**src/rtl/vga_pkg.sv**
```systemverilog
// Shared definitions for the VGA test-pattern renderer: mode encoding,
// 3-bit bar colours, default raster size and the box-axis step function.
package vga_pkg;

  localparam int H_VIDEO_DEFAULT = 640;
  localparam int V_VIDEO_DEFAULT = 480;

  typedef enum logic [1:0] {
    MODE_SOLID   = 2'd0,
    MODE_BARS    = 2'd1,
    MODE_CHECKER = 2'd2,
    MODE_BOX     = 2'd3
  } mode_e;

  // One bit per channel, {r, g, b}; a set bit means full scale.
  typedef logic [2:0] rgb3_t;

  localparam rgb3_t RGB_WHITE   = 3'b111;
  localparam rgb3_t RGB_YELLOW  = 3'b110;
  localparam rgb3_t RGB_CYAN    = 3'b011;
  localparam rgb3_t RGB_GREEN   = 3'b010;
  localparam rgb3_t RGB_MAGENTA = 3'b101;
  localparam rgb3_t RGB_RED     = 3'b100;
  localparam rgb3_t RGB_BLUE    = 3'b001;
  localparam rgb3_t RGB_BLACK   = 3'b000;

  typedef struct packed {
    logic [9:0] pos;
    logic       dir;   // 1 = increasing
  } axis_t;

  function automatic rgb3_t bar_colour(input logic [2:0] idx);
    case (idx)
      3'd0:    return RGB_WHITE;
      3'd1:    return RGB_YELLOW;
      3'd2:    return RGB_CYAN;
      3'd3:    return RGB_GREEN;
      3'd4:    return RGB_MAGENTA;
      3'd5:    return RGB_RED;
      3'd6:    return RGB_BLUE;
      default: return RGB_BLACK;
    endcase
  endfunction

  // One bounce step along an axis whose legal range is [0, max_pos].
  function automatic axis_t axis_step(input axis_t cur, input logic [9:0] max_pos);
    axis_t nxt;
    nxt = cur;
    if (max_pos == '0) begin
      nxt = cur;                       // box spans the whole axis: nowhere to go
    end else if (cur.dir && cur.pos >= max_pos) begin
      nxt.dir = 1'b0;
      nxt.pos = cur.pos - 10'd1;
    end else if (!cur.dir && cur.pos == '0) begin
      nxt.dir = 1'b1;
      nxt.pos = 10'd1;
    end else begin
      nxt.pos = cur.dir ? cur.pos + 10'd1 : cur.pos - 10'd1;
    end
    return nxt;
  endfunction

endpackage

```
**src/rtl/vga_box_mover.sv**
```systemverilog
// Position and direction registers of the bouncing box; advances one pixel
// per axis on each step pulse and reflects at the edges of the raster.
module vga_box_mover
  import vga_pkg::*;
#(
  parameter int H_VIDEO  = H_VIDEO_DEFAULT,
  parameter int V_VIDEO  = V_VIDEO_DEFAULT,
  parameter int BOX_SIZE = 32
) (
  input  logic       clk,
  input  logic       rst_n,
  input  logic       step,
  output logic [9:0] box_x,
  output logic [9:0] box_y
);

  localparam logic [9:0] MAX_X = 10'(H_VIDEO - BOX_SIZE);
  localparam logic [9:0] MAX_Y = 10'(V_VIDEO - BOX_SIZE);

  axis_t x_q;
  axis_t y_q;

  // NOTE: state uses <= so every flop samples pre-edge values; blocking '=' is
  // kept to combinational code and function temporaries.
  always_ff @(posedge clk or negedge rst_n) begin
    if (!rst_n) begin
      x_q <= '{pos: 10'd0, dir: 1'b1};
      y_q <= '{pos: 10'd0, dir: 1'b1};
    end else if (step) begin
      x_q <= axis_step(x_q, MAX_X);
      y_q <= axis_step(y_q, MAX_Y);
    end
  end

  assign box_x = x_q.pos;
  assign box_y = y_q.pos;

endmodule

```
**src/rtl/vga_pattern_renderer.sv**
```systemverilog
// Test-pattern renderer with a 2-stage pipeline from pixel coordinates to RGB.
// Define VGA_RENDERER_BOUNCE_EN to build the animated bouncing-box pattern.
module vga_pattern_renderer
  import vga_pkg::*;
#(
  parameter int COLOR_W      = 4,
  parameter int H_VIDEO      = H_VIDEO_DEFAULT,
  parameter int V_VIDEO      = V_VIDEO_DEFAULT,
  parameter int BOX_SIZE     = 32,
  parameter int CHECKER_LOG2 = 5
) (
  input  logic               clk_0,
  input  logic               rst,
  input  logic [9:0]         pixel_x,
  input  logic [9:0]         pixel_y,
  input  logic               video_on,
  input  logic [1:0]         mode,
  output logic [COLOR_W-1:0] red,
  output logic [COLOR_W-1:0] green,
  output logic [COLOR_W-1:0] blue,
  output logic               frame_tick
);

  localparam int BAR_W = H_VIDEO / 8;

  mode_e active_mode;
  logic  lap;
  logic  started;
  logic  hold_black;
  logic  blank_now;
  logic  [2:0] bar_idx;
  rgb3_t pattern;
  rgb3_t pattern_q;
  logic  video_q;

  assign lap = video_on && (pixel_x == 10'(H_VIDEO - 1)) && (pixel_y == 10'(V_VIDEO - 1));

  // After reset a non-solid request stays black until the first frame boundary;
  // the decision is taken from the mode seen on the first cycle out of reset.
  always_ff @(posedge clk_0 or negedge rst) begin
    if (!rst) begin
      active_mode <= MODE_SOLID;
      frame_tick  <= 1'b0;
      started     <= 1'b0;
      hold_black  <= 1'b1;
    end else begin
      frame_tick <= lap;
      if (lap) begin
        active_mode <= mode_e'(mode);
        hold_black  <= 1'b0;
        started     <= 1'b1;
      end else if (!started) begin
        hold_black <= (mode_e'(mode) != MODE_SOLID);
        started    <= 1'b1;
      end
    end
  end

  assign blank_now = started ? hold_black : (mode_e'(mode) != MODE_SOLID);

  always_comb begin
    bar_idx = 3'd0;
    for (int k = 1; k < 8; k++) begin
      if (int'(pixel_x) >= k * BAR_W) bar_idx = bar_idx + 3'd1;
    end
  end

`ifdef VGA_RENDERER_BOUNCE_EN
  logic [9:0] box_x;
  logic [9:0] box_y;
  logic       in_box;

  // The box only moves while it is the pattern on screen.
  vga_box_mover #(
    .H_VIDEO (H_VIDEO),
    .V_VIDEO (V_VIDEO),
    .BOX_SIZE(BOX_SIZE)
  ) u_box_mover (
    .clk  (clk_0),
    .rst_n(rst),
    .step (lap && (active_mode == MODE_BOX)),
    .box_x(box_x),
    .box_y(box_y)
  );

  assign in_box = ({1'b0, pixel_x} >= {1'b0, box_x}) &&
                  ({1'b0, pixel_x} <  {1'b0, box_x} + 11'(BOX_SIZE)) &&
                  ({1'b0, pixel_y} >= {1'b0, box_y}) &&
                  ({1'b0, pixel_y} <  {1'b0, box_y} + 11'(BOX_SIZE));
`endif

  // NOTE: default assignment first so every path drives pattern; no latch.
  always_comb begin
    pattern = RGB_BLACK;
    case (active_mode)
      MODE_SOLID:   pattern = RGB_WHITE;
      MODE_BARS:    pattern = bar_colour(bar_idx);
      MODE_CHECKER: pattern = (pixel_x[CHECKER_LOG2] ^ pixel_y[CHECKER_LOG2]) ? RGB_WHITE : RGB_BLACK;
`ifdef VGA_RENDERER_BOUNCE_EN
      MODE_BOX:     pattern = in_box ? RGB_WHITE : RGB_BLUE;
`else
      MODE_BOX:     pattern = RGB_BLACK;
`endif
      default:      pattern = RGB_BLACK;
    endcase
    if (blank_now) pattern = RGB_BLACK;
  end

  // NOTE: every pipeline flop is reset, not only the video flag, so the DAC
  // pins go black the instant rst falls.
  always_ff @(posedge clk_0 or negedge rst) begin
    if (!rst) begin
      pattern_q <= RGB_BLACK;
      video_q   <= 1'b0;
      red       <= '0;
      green     <= '0;
      blue      <= '0;
    end else begin
      pattern_q <= pattern;
      video_q   <= video_on;
      red       <= {COLOR_W{pattern_q[2] & video_q}};
      green     <= {COLOR_W{pattern_q[1] & video_q}};
      blue      <= {COLOR_W{pattern_q[0] & video_q}};
    end
  end

endmodule

```
**config.mk**
```make
export PLATFORM = asap7
export DESIGN_NAME = vga_pattern_renderer
export DESIGN_NICKNAME = d
export VERILOG_FILES = /design/src/rtl/vga_pkg.sv /design/src/rtl/vga_box_mover.sv /design/src/rtl/vga_pattern_renderer.sv
export SDC_FILE = /design/constraint.sdc
export NUM_CORES = 1
export LEC_CHECK = 0
export BUFFER_PORTS_ARGS = -buffer_cell BUFx2_ASAP7_75t_R
export CAP_MARGIN = 20
export CORE_MARGIN = 3
export CORE_UTILIZATION = 35
export CORNER = TC
export CTS_BUF_LIST = BUFx4_ASAP7_75t_R BUFx8_ASAP7_75t_R BUFx16f_ASAP7_75t_R
export DETAILED_ROUTE_END_ITERATION = 6
export HOLD_SLACK_MARGIN = 10.0
export PLACE_DENSITY = 0.6
export SLEW_MARGIN = 0
export SYNTH_ARGS = -nofsm -noshare
export SYNTH_HDL_FRONTEND = slang
export SYNTH_SLANG_ARGS = --single-unit
```
**constraint.sdc**
```tcl
# times in ps, capacitances in fF
create_clock -name clk_0 -period 265 [get_ports clk_0]
set_input_delay 39.75 -clock clk_0 [delete_from_list [all_inputs] [get_ports clk_0]]
set_output_delay 39.75 -clock clk_0 [all_outputs]
set_load 0.5 [all_outputs]
```
==> results.py, run 1 <==
metrics = {
    "worst_setup_path": {
        "rr_worst_depth": 4,
        "cp_slowest_stage_delay_ps": 57,
        "cp-end-kind": "output pin",
        "cp_slowest_cell": "DFFASRHQNx1",
        "required_ps": 225,
        "start_kind": "register",
        "reg2reg_to": "pattern_q[0]$_DFF_PN0_",
        "cp_max_fo": 4,
        "r2r_start": "started$_DFF_PN0_",
        "crit_chain": "INVx1 > BUFx2",
        "crit_type": "register to output pin",
        "r2r_setup_slack_ps": 99,
        "worstPathArrival_ps": 145,
    },
    "flow_run": {
        "maxCapViolations": 0,
    },
    "cells_and_area": {
        "area_growth_pct": 41.0,
        "nets": 158,
        "fillers": 164,
        "antenna_cells": 0,
        "drive_above_1_share_pct": 46.6,
        "fin_util_pct": 53.4,
        "finalNonFillerCells": 169,
    },
    "cts": {
        "ctsHoldBuffers": 5,
        "cts_tree": "built",
        "cts_sinks": 12,
        "cts_max_level": 1,
        "cts_max_path_buffers": 2,
        "cts.clk_slew.worst_paths_ps": 15,
        "numCtsBuffers": 3,
        "cts.repair.resized": 0,
        "root_buffer": "BUFx4",
        "postCtsSetupRepairBufs": 0,
        "clk_latency_ps": 47,
    },
    "timing": {
        "worstMarginPinSlew_ps": 47.8,
        "finalSetupViolCount": 0,
        "fin_worst_skew_ps": 1.70,
        "finalHoldViolations": 0,
        "grt_setup_unrepaired": "no",
        "timing.final.max_slew_violations": 0,
        "fin_crit_sh_pct": 69.8,
        "period_minus_slack_ps": 185,
        "fin_ws_ps": 80.0,
        "fmax_mhz": 5410,
        "slew_headroom_pct": 85.1,
        "finalSetupTns_ps": 0,
    },
    "placed_design": {
        "pre_cts_ws_ps": 41.1,
        "gp_congestion": 0.461,
        "dp.cells": 161,
        "port_buffers": 37,
        "dp_hpwl_um": 260,
    },
    "hold_path": {
        "min_path_cells": 2,
        "min_to": "video_q$_DFF_PN0_",
        "hold_path_class": "input port to register",
        "min_from": "video_on",
    },
    "power_and_ir_drop": {
        "ir_drop_mv": 3.87,
        "leakagePower_nw": 10.3,
        "power_density_nw_per_um2": 6940,
    },
    "logic_synthesis": {
        "synthCells": 83,
        "ys_seq_area_share_pct": 42.9,
        "synth_top_area_cell": "DFFASRHQNx1",
        "avgSynthCellArea_um2": 0.128,
        "synth.cell_area_um2": 10.6,
        "yosysWarnings": 1,
        "async_flop_share_pct": 100,
        "yosysTopAreaCellShare_pct": 42.9,
        "synth.distinct_cells": 21,
        "synth-seq-cells": 12,
        "synth_top_flop_cell": "DFFASRHQNx1",
        "yosysMostFrequentCell": "INVx1",
        "synth_common_cells": "INVx1, DFFASRHQNx1, BUFx2",
        "yosys-top-cells-area": "DFFASRHQNx1, OA21x2, BUFx2, INVx1, AND4x1",
    },
    "global_route": {
        "grt_pass1_wl_um": 445,
        "grt_pass1_vias": 925,
        "grtUsageTotal_pct": 2.62,
        "grt_max_degree": 12,
        "overflow": 0,
    },
    "floorplan": {
        "coreArea_um2": 28.0,
        "rows": 19,
        "initial_utilization_pct": 37.9,
        "die_w_um": 11.5,
        "fp.dieH_um": 11.5,
        "ios": 38,
        "dieArea_um2": 132,
    },
    "routing": {
        "drc_errors": 0,
        "wl_m3_um": 103,
        "via_count": 899,
        "via_per_inst": 5.32,
        "wl_per_cell_um": 1.68,
        "ant_nets": 0,
        "drtPass1Iterations": 4,
        "topRoutingLayerUsed": "M5",
        "m4WireLength_um": 42,
        "routed_wl_um": 284,
        "drt_iter0_drc": 75,
        "wl_m2_um": 86,
    },
    "status": {
        "status": "completed",
    },
}
worst max-delay path: cells and delay by family, from the launching register on:
kind	cells	cell delay [ps]
flops	1	57
buf+inv	2	41
cell type report:
| class | instances | area, um2 | share of cell area, % |
|---|---|---|---|
| timing repair buffer | 42 | 3.06 | 20.5 |
| multi-input combinational | 45 | 4.64 | 31.0 |
| inverter | 16 | 0.714 | 4.78 |
| clock buffer | 3 | 0.306 | 2.05 |
| sequential | 12 | 4.55 | 30.4 |
| tie | 13 | 0.569 | 3.80 |
| tap | 38 | 1.11 | 7.41 |
cell families (layout without fill, tap and decap cells):
kind of cell | Yosys count | after routing | share of synthesized area [%]
buffers and inverters | 25 | 61 | 12.9
other | 1 | 13 | 0.413
adders and majority gates | 1 | 1 | 1.24
DFF | 12 | 12 | 42.9
and+or+nand+nor | 29 | 29 | 26.4
xor gates and xnor gates | 2 | 2 | 3.03
AOI/OAI and AO/OA | 13 | 13 | 13.1
registers in the layout, indices dropped and copies added (netlist names):
signal / count
pattern_q: 3
hold_black: 1
video_q: 1
active_mode: 2
frame_tick: 1
red: 1
started: 1
green: 1
blue: 1
stage by stage:
step / area (um2) / hold WS, ps / power, mW
3_3_place_gp: 14.3 / 45.5 / 0.0674
2_1_floorplan: 11.1 / 13.1 / 0.0556
4_1_cts: 14.9 / 12.7 / 0.105
6_report: 14.9 / 13.1 / 0.104
3_5_place_dp: 14.3 / 45.9 / 0.0677
5_1_grt: 14.9 / 12.7 / 0.108
how the worst max path moves through the flow:
stage	cells after the start	startpoint	endpoint	slack, ps
2_1_floorplan	5	pixel_x[0]	active_mode[0]$_DFFE_PN0P_	64
3_3_place_gp	6	pixel_x[0]	active_mode[1]$_DFFE_PN0P_	44
3_5_place_dp	6	pixel_x[0]	active_mode[1]$_DFFE_PN0P_	41
4_1_cts	2	green[0]$_DFF_PN0_	green[2]	78
5_1_grt	2	green[0]$_DFF_PN0_	green[2]	72
6_report	2	red[0]$_DFF_PN0_	red[2]	80
routing by layer:
| metal | vias up | global-route usage [%] |
|---|---|---|
| M6 | 0 | 0 |
| M3 | 51 | 3.93 |
| M5 | 0 | 3.37 |
| M7 | - | 0 |
| M1 | 358 | - |
| M2 | 469 | 4.14 |
| M4 | 21 | 1.92 |
power breakdown:
part           switching (mW)  internal (mW)  leakage [nW]
Sequential            0.00125         0.0390          1.91
Clock                  0.0157         0.0204         0.358
Combinational          0.0129         0.0146          7.99
Total                  0.0298         0.0739          10.3
placed cells by master, fill, tap and decap left out, types with 4 or more instances in the layout:
cell         count
AND3x1           4
AND4x1           5
AND5x1           4
AO21x1           4
BUFx2           42
DFFASRHQNx1     12
INVx1           15
NOR2x1           4
OA21x2           7
TIEHIx1         13
Note: power is estimated with default switching activity, not from simulation.
==> run 2, diff against run 1 <==
--- a/config.mk
+++ b/config.mk
@@ -13,7 +13,7 @@
 export CTS_BUF_LIST = BUFx4_ASAP7_75t_R BUFx8_ASAP7_75t_R BUFx16f_ASAP7_75t_R
 export DETAILED_ROUTE_END_ITERATION = 6
 export HOLD_SLACK_MARGIN = 10.0
-export PLACE_DENSITY = 0.6
+export PLACE_DENSITY = 0.62
 export SLEW_MARGIN = 0
 export SYNTH_ARGS = -nofsm -noshare
 export SYNTH_HDL_FRONTEND = slang
==> constraint.sdc (replaced) <==
# times in ps, capacitances in fF
create_clock -name clk_0 -period 160 [get_ports clk_0]
set_input_delay 24 -clock clk_0 [delete_from_list [all_inputs] [get_ports clk_0]]
set_output_delay 24 -clock clk_0 [all_outputs]
set_load 0.5 [all_outputs]
==> results.py, run 2 (synthesized netlist as in run 1, its figures left out) <==
metrics = {
    "cts": {
        "root_buffer": "BUFx4",
        "clk_latency_ps": 48,
        "cts_tree": "built",
        "cts_max_path_buffers": 2,
        "cts_sinks": 12,
        "cts_max_level": 1,
        "cts.clk_slew.worst_paths_ps": 15,
        "numCtsBuffers": 3,
    },
    "hold_path": {
        "min_from": "video_on",
        "min_to": "video_q$_DFF_PN0_",
        "min_path_cells": 3,
        "hold_path_class": "input port to register",
    },
    "global_route": {
        "grt_max_degree": 13,
        "overflow": 0,
        "grt_pass1_wl_um": 459,
        "grtUsageTotal_pct": 2.75,
        "grt_pass1_vias": 958,
    },
    "placed_design": {
        "dp_hpwl_um": 272,
        "port_buffers": 37,
        "dp.cells": 171,
        "pre_cts_ws_ps": -37.5,
        "gp_congestion": 0.513,
    },
    "routing": {
        "drc_errors": 0,
        "wl_m3_um": 105,
        "via_per_inst": 5.14,
        "via_count": 931,
        "ant_nets": 0,
        "m4WireLength_um": 92,
        "drt_iter0_drc": 13,
        "wl_m2_um": 81,
        "wl_per_cell_um": 1.65,
        "routed_wl_um": 299,
        "drtPass1Iterations": 4,
    },
    "power_and_ir_drop": {
        "internal-power_mw": 0.129,
        "power_density_nw_per_um2": 11100,
        "leakagePower_nw": 12.4,
        "seqPwrFrac_pct": 37.0,
        "clock_power_share_pct": 33.1,
        "comb_power_share_pct": 29.9,
        "switching_share_pct": 28.4,
        "ir_drop_mv": 7.62,
        "p_switching_mw": 0.0513,
    },
    "timing": {
        "fmax_mhz": 6020,
        "slew_headroom_pct": 83.5,
        "timing.final.max_slew_violations": 0,
        "finalSetupTns_ps": -74.3,
        "finalSetupViolCount": 15,
        "finalHoldViolations": 0,
        "worstMarginPinSlew_ps": 52.9,
        "fin_crit_sh_pct": 104,
        "grt_setup_unrepaired": "yes",
        "fin_worst_skew_ps": 1.78,
        "fin_ws_ps": -6.24,
        "period_minus_slack_ps": 166,
    },
    "worst_setup_path": {
        "crit_chain": "INVx2 > BUFx3",
        "required_ps": 136,
        "start_kind": "register",
        "cp_slowest_cell": "DFFASRHQNx1",
        "rr_worst_depth": 4,
        "r2r_start": "started$_DFF_PN0_",
        "worstPathArrival_ps": 142,
        "r2r_setup_slack_ps": -1,
        "crit_type": "register to output pin",
        "cp-end-kind": "output pin",
        "reg2reg_to": "pattern_q[2]$_DFF_PN0_",
        "cp_max_fo": 4,
        "cp_slowest_stage_delay_ps": 60,
    },
    "status": {
        "violations": "negative setup slack",
        "status": "finished, violations left",
    },
    "cells_and_area": {
        "largest_reg_flops": 3,
        "area_growth_pct": 53.4,
        "largestRegisters": "pattern_q: 3 flops, active_mode: 2 flops",
        "finalNonFillerCells": 181,
        "layout_common_cells": "BUFx2, BUFx3, TIEHIx1",
        "drive_above_1_share_pct": 53.1,
        "final_common_cell": "BUFx2",
        "largest_register": "pattern_q",
        "antenna_cells": 0,
        "fin_util_pct": 58.1,
        "nets": 170,
    },
    "floorplan": {
        "ios": 38,
        "rows": 19,
        "fp.dieH_um": 11.5,
        "initial_utilization_pct": 37.9,
        "coreArea_um2": 28.0,
        "die_w_um": 11.5,
        "dieArea_um2": 132,
    },
    "flow_run": {
        "maxCapViolations": 0,
    },
}
==> run 2: changes by cell type in the layout (fill, tap and decap cells not counted) <==
cell | before | now
BUFx3 | 0 | 22
BUFx6f | 0 | 1
INVx2 | 1 | 4
BUFx2 | 42 | 31
INVx1 | 15 | 12
==> run 2: metrics by stage <==
stage	area, um2	power (mW)	hold slack, ps
3_5_place_dp	15.2	0.118	30.1
3_3_place_gp	15.2	0.117	29.7
5_1_grt	16.3	0.188	17.1
4_1_cts	16.2	0.182	16.4
6_report	16.3	0.181	16.6
2_1_floorplan	11.1	0.0921	-2.67
==> run 2: area by class of cell <==
cell class	count	area (um2)
Clock buffer	3	0.306
Fill cell	149	11.7
Tie cell	13	0.569
Multi-Input combinational cell	45	4.64
Tap cell	38	1.11
Timing Repair Buffer	54	4.33
Inverter	16	0.758
Sequential cell	12	4.55
==> run 2: worst max path at each step <==
stage / endpoint / cells after the start / from / slack (ps)
4_1_cts: green[1] / 2 / green[0]$_DFF_PN0_ / -8
6_report: green[1] / 2 / green[0]$_DFF_PN0_ / -6
5_1_grt: blue[2] / 2 / blue[0]$_DFF_PN0_ / -11
3_5_place_dp: active_mode[1]$_DFFE_PN0P_ / 6 / pixel_x[1] / -38
2_1_floorplan: active_mode[0]$_DFFE_PN0P_ / 5 / pixel_x[0] / -18
3_3_place_gp: active_mode[1]$_DFFE_PN0P_ / 6 / pixel_x[0] / -35
==> run 2: critical path, delay by kind of cell (launching register included) <==
family | cells | cell delay (ps)
buf+inv | 2 | 35
flops | 1 | 60
==> run 2: power groups by stage <==
stage | sequential [mW] | combinational (mW) | clock [mW]
after floorplan | 0.0678 | 0.0242 | 0
after global placement | 0.0679 | 0.0492 | 0
after detailed placement | 0.0680 | 0.0497 | 0
after CTS | 0.0669 | 0.0542 | 0.0607
after global routing | 0.0670 | 0.0571 | 0.0635
final | 0.0668 | 0.0541 | 0.0598
==> run 2: layer usage <==
| metal | GRT usage (%) | share of wire [%] | vias up |
|---|---|---|---|
| M1 | - | - | 382 |
| M2 | 4.04 | 27 | 478 |
| M3 | 3.77 | 35 | 62 |
| M4 | 4.38 | 31 | 9 |
| M5 | 2.00 | 6.7 | 0 |
| M6 | 0 | 0 | 0 |
| M7 | 0 | 0 | - |
==> run 2: timing repair <==
item / in CTS / in global routing
setup endpoints to repair: 15 / 16
pin swaps: 1 / 0
hold buffers: 7 / 0
gates resized for setup: 13 / 3
setup buffers: 0 / 0
endpoints found under the hold margin: 15 / 0
==> run 3, diff against run 2 <==
--- a/config.mk
+++ b/config.mk
@@ -7,14 +7,13 @@
 export LEC_CHECK = 0
 export BUFFER_PORTS_ARGS = -buffer_cell BUFx2_ASAP7_75t_R
 export CAP_MARGIN = 20
-export CORE_MARGIN = 3
+export CORE_MARGIN = 0.75
 export CORE_UTILIZATION = 35
 export CORNER = TC
 export CTS_BUF_LIST = BUFx4_ASAP7_75t_R BUFx8_ASAP7_75t_R BUFx16f_ASAP7_75t_R
 export DETAILED_ROUTE_END_ITERATION = 6
 export HOLD_SLACK_MARGIN = 10.0
-export PLACE_DENSITY = 0.62
-export SLEW_MARGIN = 0
+export PLACE_DENSITY = 0.6
 export SYNTH_ARGS = -nofsm -noshare
 export SYNTH_HDL_FRONTEND = slang
 export SYNTH_SLANG_ARGS = --single-unit
==> constraint.sdc (replaced) <==
# times in ps, capacitances in fF
create_clock -name clk_0 -period 161 [get_ports clk_0]
set_input_delay 24.15 -clock clk_0 [delete_from_list [all_inputs] [get_ports clk_0]]
set_output_delay 24.15 -clock clk_0 [all_outputs]
set_load 0.5 [all_outputs]
==> results.py, run 3 (synthesized netlist as in run 1, its figures left out) <==
metrics = {
    "routing": {
        "drt_iter0_drc": 15,
        "drtPass1Iterations": 2,
        "ant_nets": 0,
        "routed_wl_um": 220,
        "via_count": 918,
        "via_per_inst": 5.02,
        "drc_errors": 0,
        "wl_per_cell_um": 1.20,
    },
    "floorplan": {
        "coreArea_um2": 29.5,
        "initial_utilization_pct": 36.0,
        "rows": 20,
        "dieArea_um2": 49.0,
        "ios": 38,
        "fp.dieH_um": 7.00,
        "die_w_um": 7.00,
    },
    "cts": {
        "cts_max_level": 1,
        "numCtsBuffers": 3,
        "cts_sinks": 12,
        "cts.clk_slew.worst_paths_ps": 17,
        "cts_tree": "built",
        "root_buffer": "BUFx4",
        "postCtsSetupRepairBufs": 0,
        "cts_max_path_buffers": 2,
        "clk_latency_ps": 49,
    },
    "timing": {
        "grt_setup_unrepaired": "yes",
        "fin_ws_ps": -7.08,
        "timing.final.max_slew_violations": 0,
        "fin_crit_sh_pct": 104,
        "slew_headroom_pct": 83.5,
        "fmax_mhz": 5950,
        "finalSetupViolCount": 15,
        "worstMarginPinSlew_ps": 52.9,
        "finalHoldViolations": 0,
        "fin_worst_skew_ps": 2.38,
        "period_minus_slack_ps": 168,
    },
    "cells_and_area": {
        "largest_reg_flops": 3,
        "antenna_cells": 0,
        "layout_common_cells": "BUFx2, BUFx3, TIEHIx1",
        "nets": 169,
        "largestRegisters": "pattern_q: 3 flops, active_mode: 2 flops",
        "fillers": 173,
        "largest_register": "pattern_q",
        "area_growth_pct": 54.1,
        "final_common_cell": "BUFx2",
        "drive_above_1_share_pct": 53.1,
    },
    "placed_design": {
        "port_buffers": 37,
        "dp_hpwl_um": 185,
        "gp_congestion": 0.498,
        "pre_cts_ws_ps": -35.5,
    },
    "worst_setup_path": {
        "start_kind": "register",
        "crit_chain": "INVx2 > BUFx2",
        "cp.buffers_inverters": 2,
        "cp-end-kind": "output pin",
        "worstPathArrival_ps": 144,
        "cp_slowest_stage_delay_ps": 61,
        "crit_type": "register to output pin",
        "cp_max_fo": 4,
        "cp_slowest_cell": "DFFASRHQNx1",
        "required_ps": 137,
        "cpLargestDelayFamily": "flip-flops",
    },
    "hold_path": {
        "hold_path_class": "input port to register",
    },
    "global_route": {
        "overflow": 0,
        "grtUsageTotal_pct": 6.15,
        "grt_pass1_vias": 1002,
        "grt_max_degree": 13,
        "grt_pass1_wl_um": 392,
    },
    "power_and_ir_drop": {
        "power_density_nw_per_um2": 12400,
        "leakagePower_nw": 12.4,
        "totalPowerFinal_mw": 0.202,
        "ir_drop_mv": 5.88,
    },
    "flow_run": {
        "maxCapViolations": 0,
    },
    "status": {
        "status": "finished, violations left",
        "violations": "negative setup slack",
    },
}
## run 3: changes by cell type in the layout (fill, tap and decap cells not counted)
cell / change
BUFx8: +1
BUFx6f: -1
BUFx2: +1
BUFx3: -1
## run 3: final timing paths
kind / start / end / slack (ps) / depth (start not counted)
max: green[0]$_DFF_PN0_ / green[0] / -7 / 2
min: video_on / video_q$_DFF_PN0_ / 12 / 3
max reg2reg: started$_DFF_PN0_ / pattern_q[0]$_DFF_PN0_ / -5 / 4
min reg2reg: pattern_q[1]$_DFF_PN0_ / green[0]$_DFF_PN0_ / 47 / 1
max in group asynchronous: rst / hold_black$_DFF_PN1_ / 103 / 4
min in group asynchronous: rst / green[0]$_DFF_PN0_ / 22 / 4
## run 3: metrics by stage
stage,setup TNS [ps],instance area (um2),hold slack [ps],std cells,util [%]
after floorplan,-34.8,11.1,-2.52,95,-
after global routing,-170,16.3,13.1,183,55.4
final,-84.4,16.3,12.3,183,55.4
after global placement,-145,15.2,29.6,173,51.6
after CTS,-88.9,16.3,13.1,183,55.2
after detailed placement,-153,15.2,29.8,173,51.6
## run 3: final cells by class
type                       instances  area, um2  share of cell area [%]
sequential                        12       4.55                    27.9
multi-input combinational         45       4.64                    28.4
clock buffer                       4      0.481                    2.95
tie                               13      0.569                    3.48
timing repair buffer              53       4.17                    25.5
tap                               40       1.17                    7.14
inverter                          16      0.758                    4.64
## run 3: what timing repair did
item                                   in CTS  in global routing
endpoints found under the hold margin      15                  0
pin swaps                                   1                  0
setup endpoints to repair                  15                 16
resized for setup                           9                  5
hold buffers                                6                  0
## run 3: routing by layer
layer / wire, um / vias up / global-route usage (%)
M7: 0 / - / 0
M1: - / 381 / -
M6: 0 / 0 / 0
M4: 24 / 8 / 2.71
M2: 77 / 471 / 10.4
M3: 112 / 58 / 14.3
M5: 6 / 0 / 2.37
## run 3: power by group
group / switching, mW / internal (mW)
logic: 0.0224 / 0.0299
registers: 0.00223 / 0.0640
clock network: 0.0293 / 0.0541
total: 0.0540 / 0.148
## run 3: tightest hold or removal path, stage by stage
cell	delay (ps)
BUFx2	15
BUFx2	19
BUFx3	17
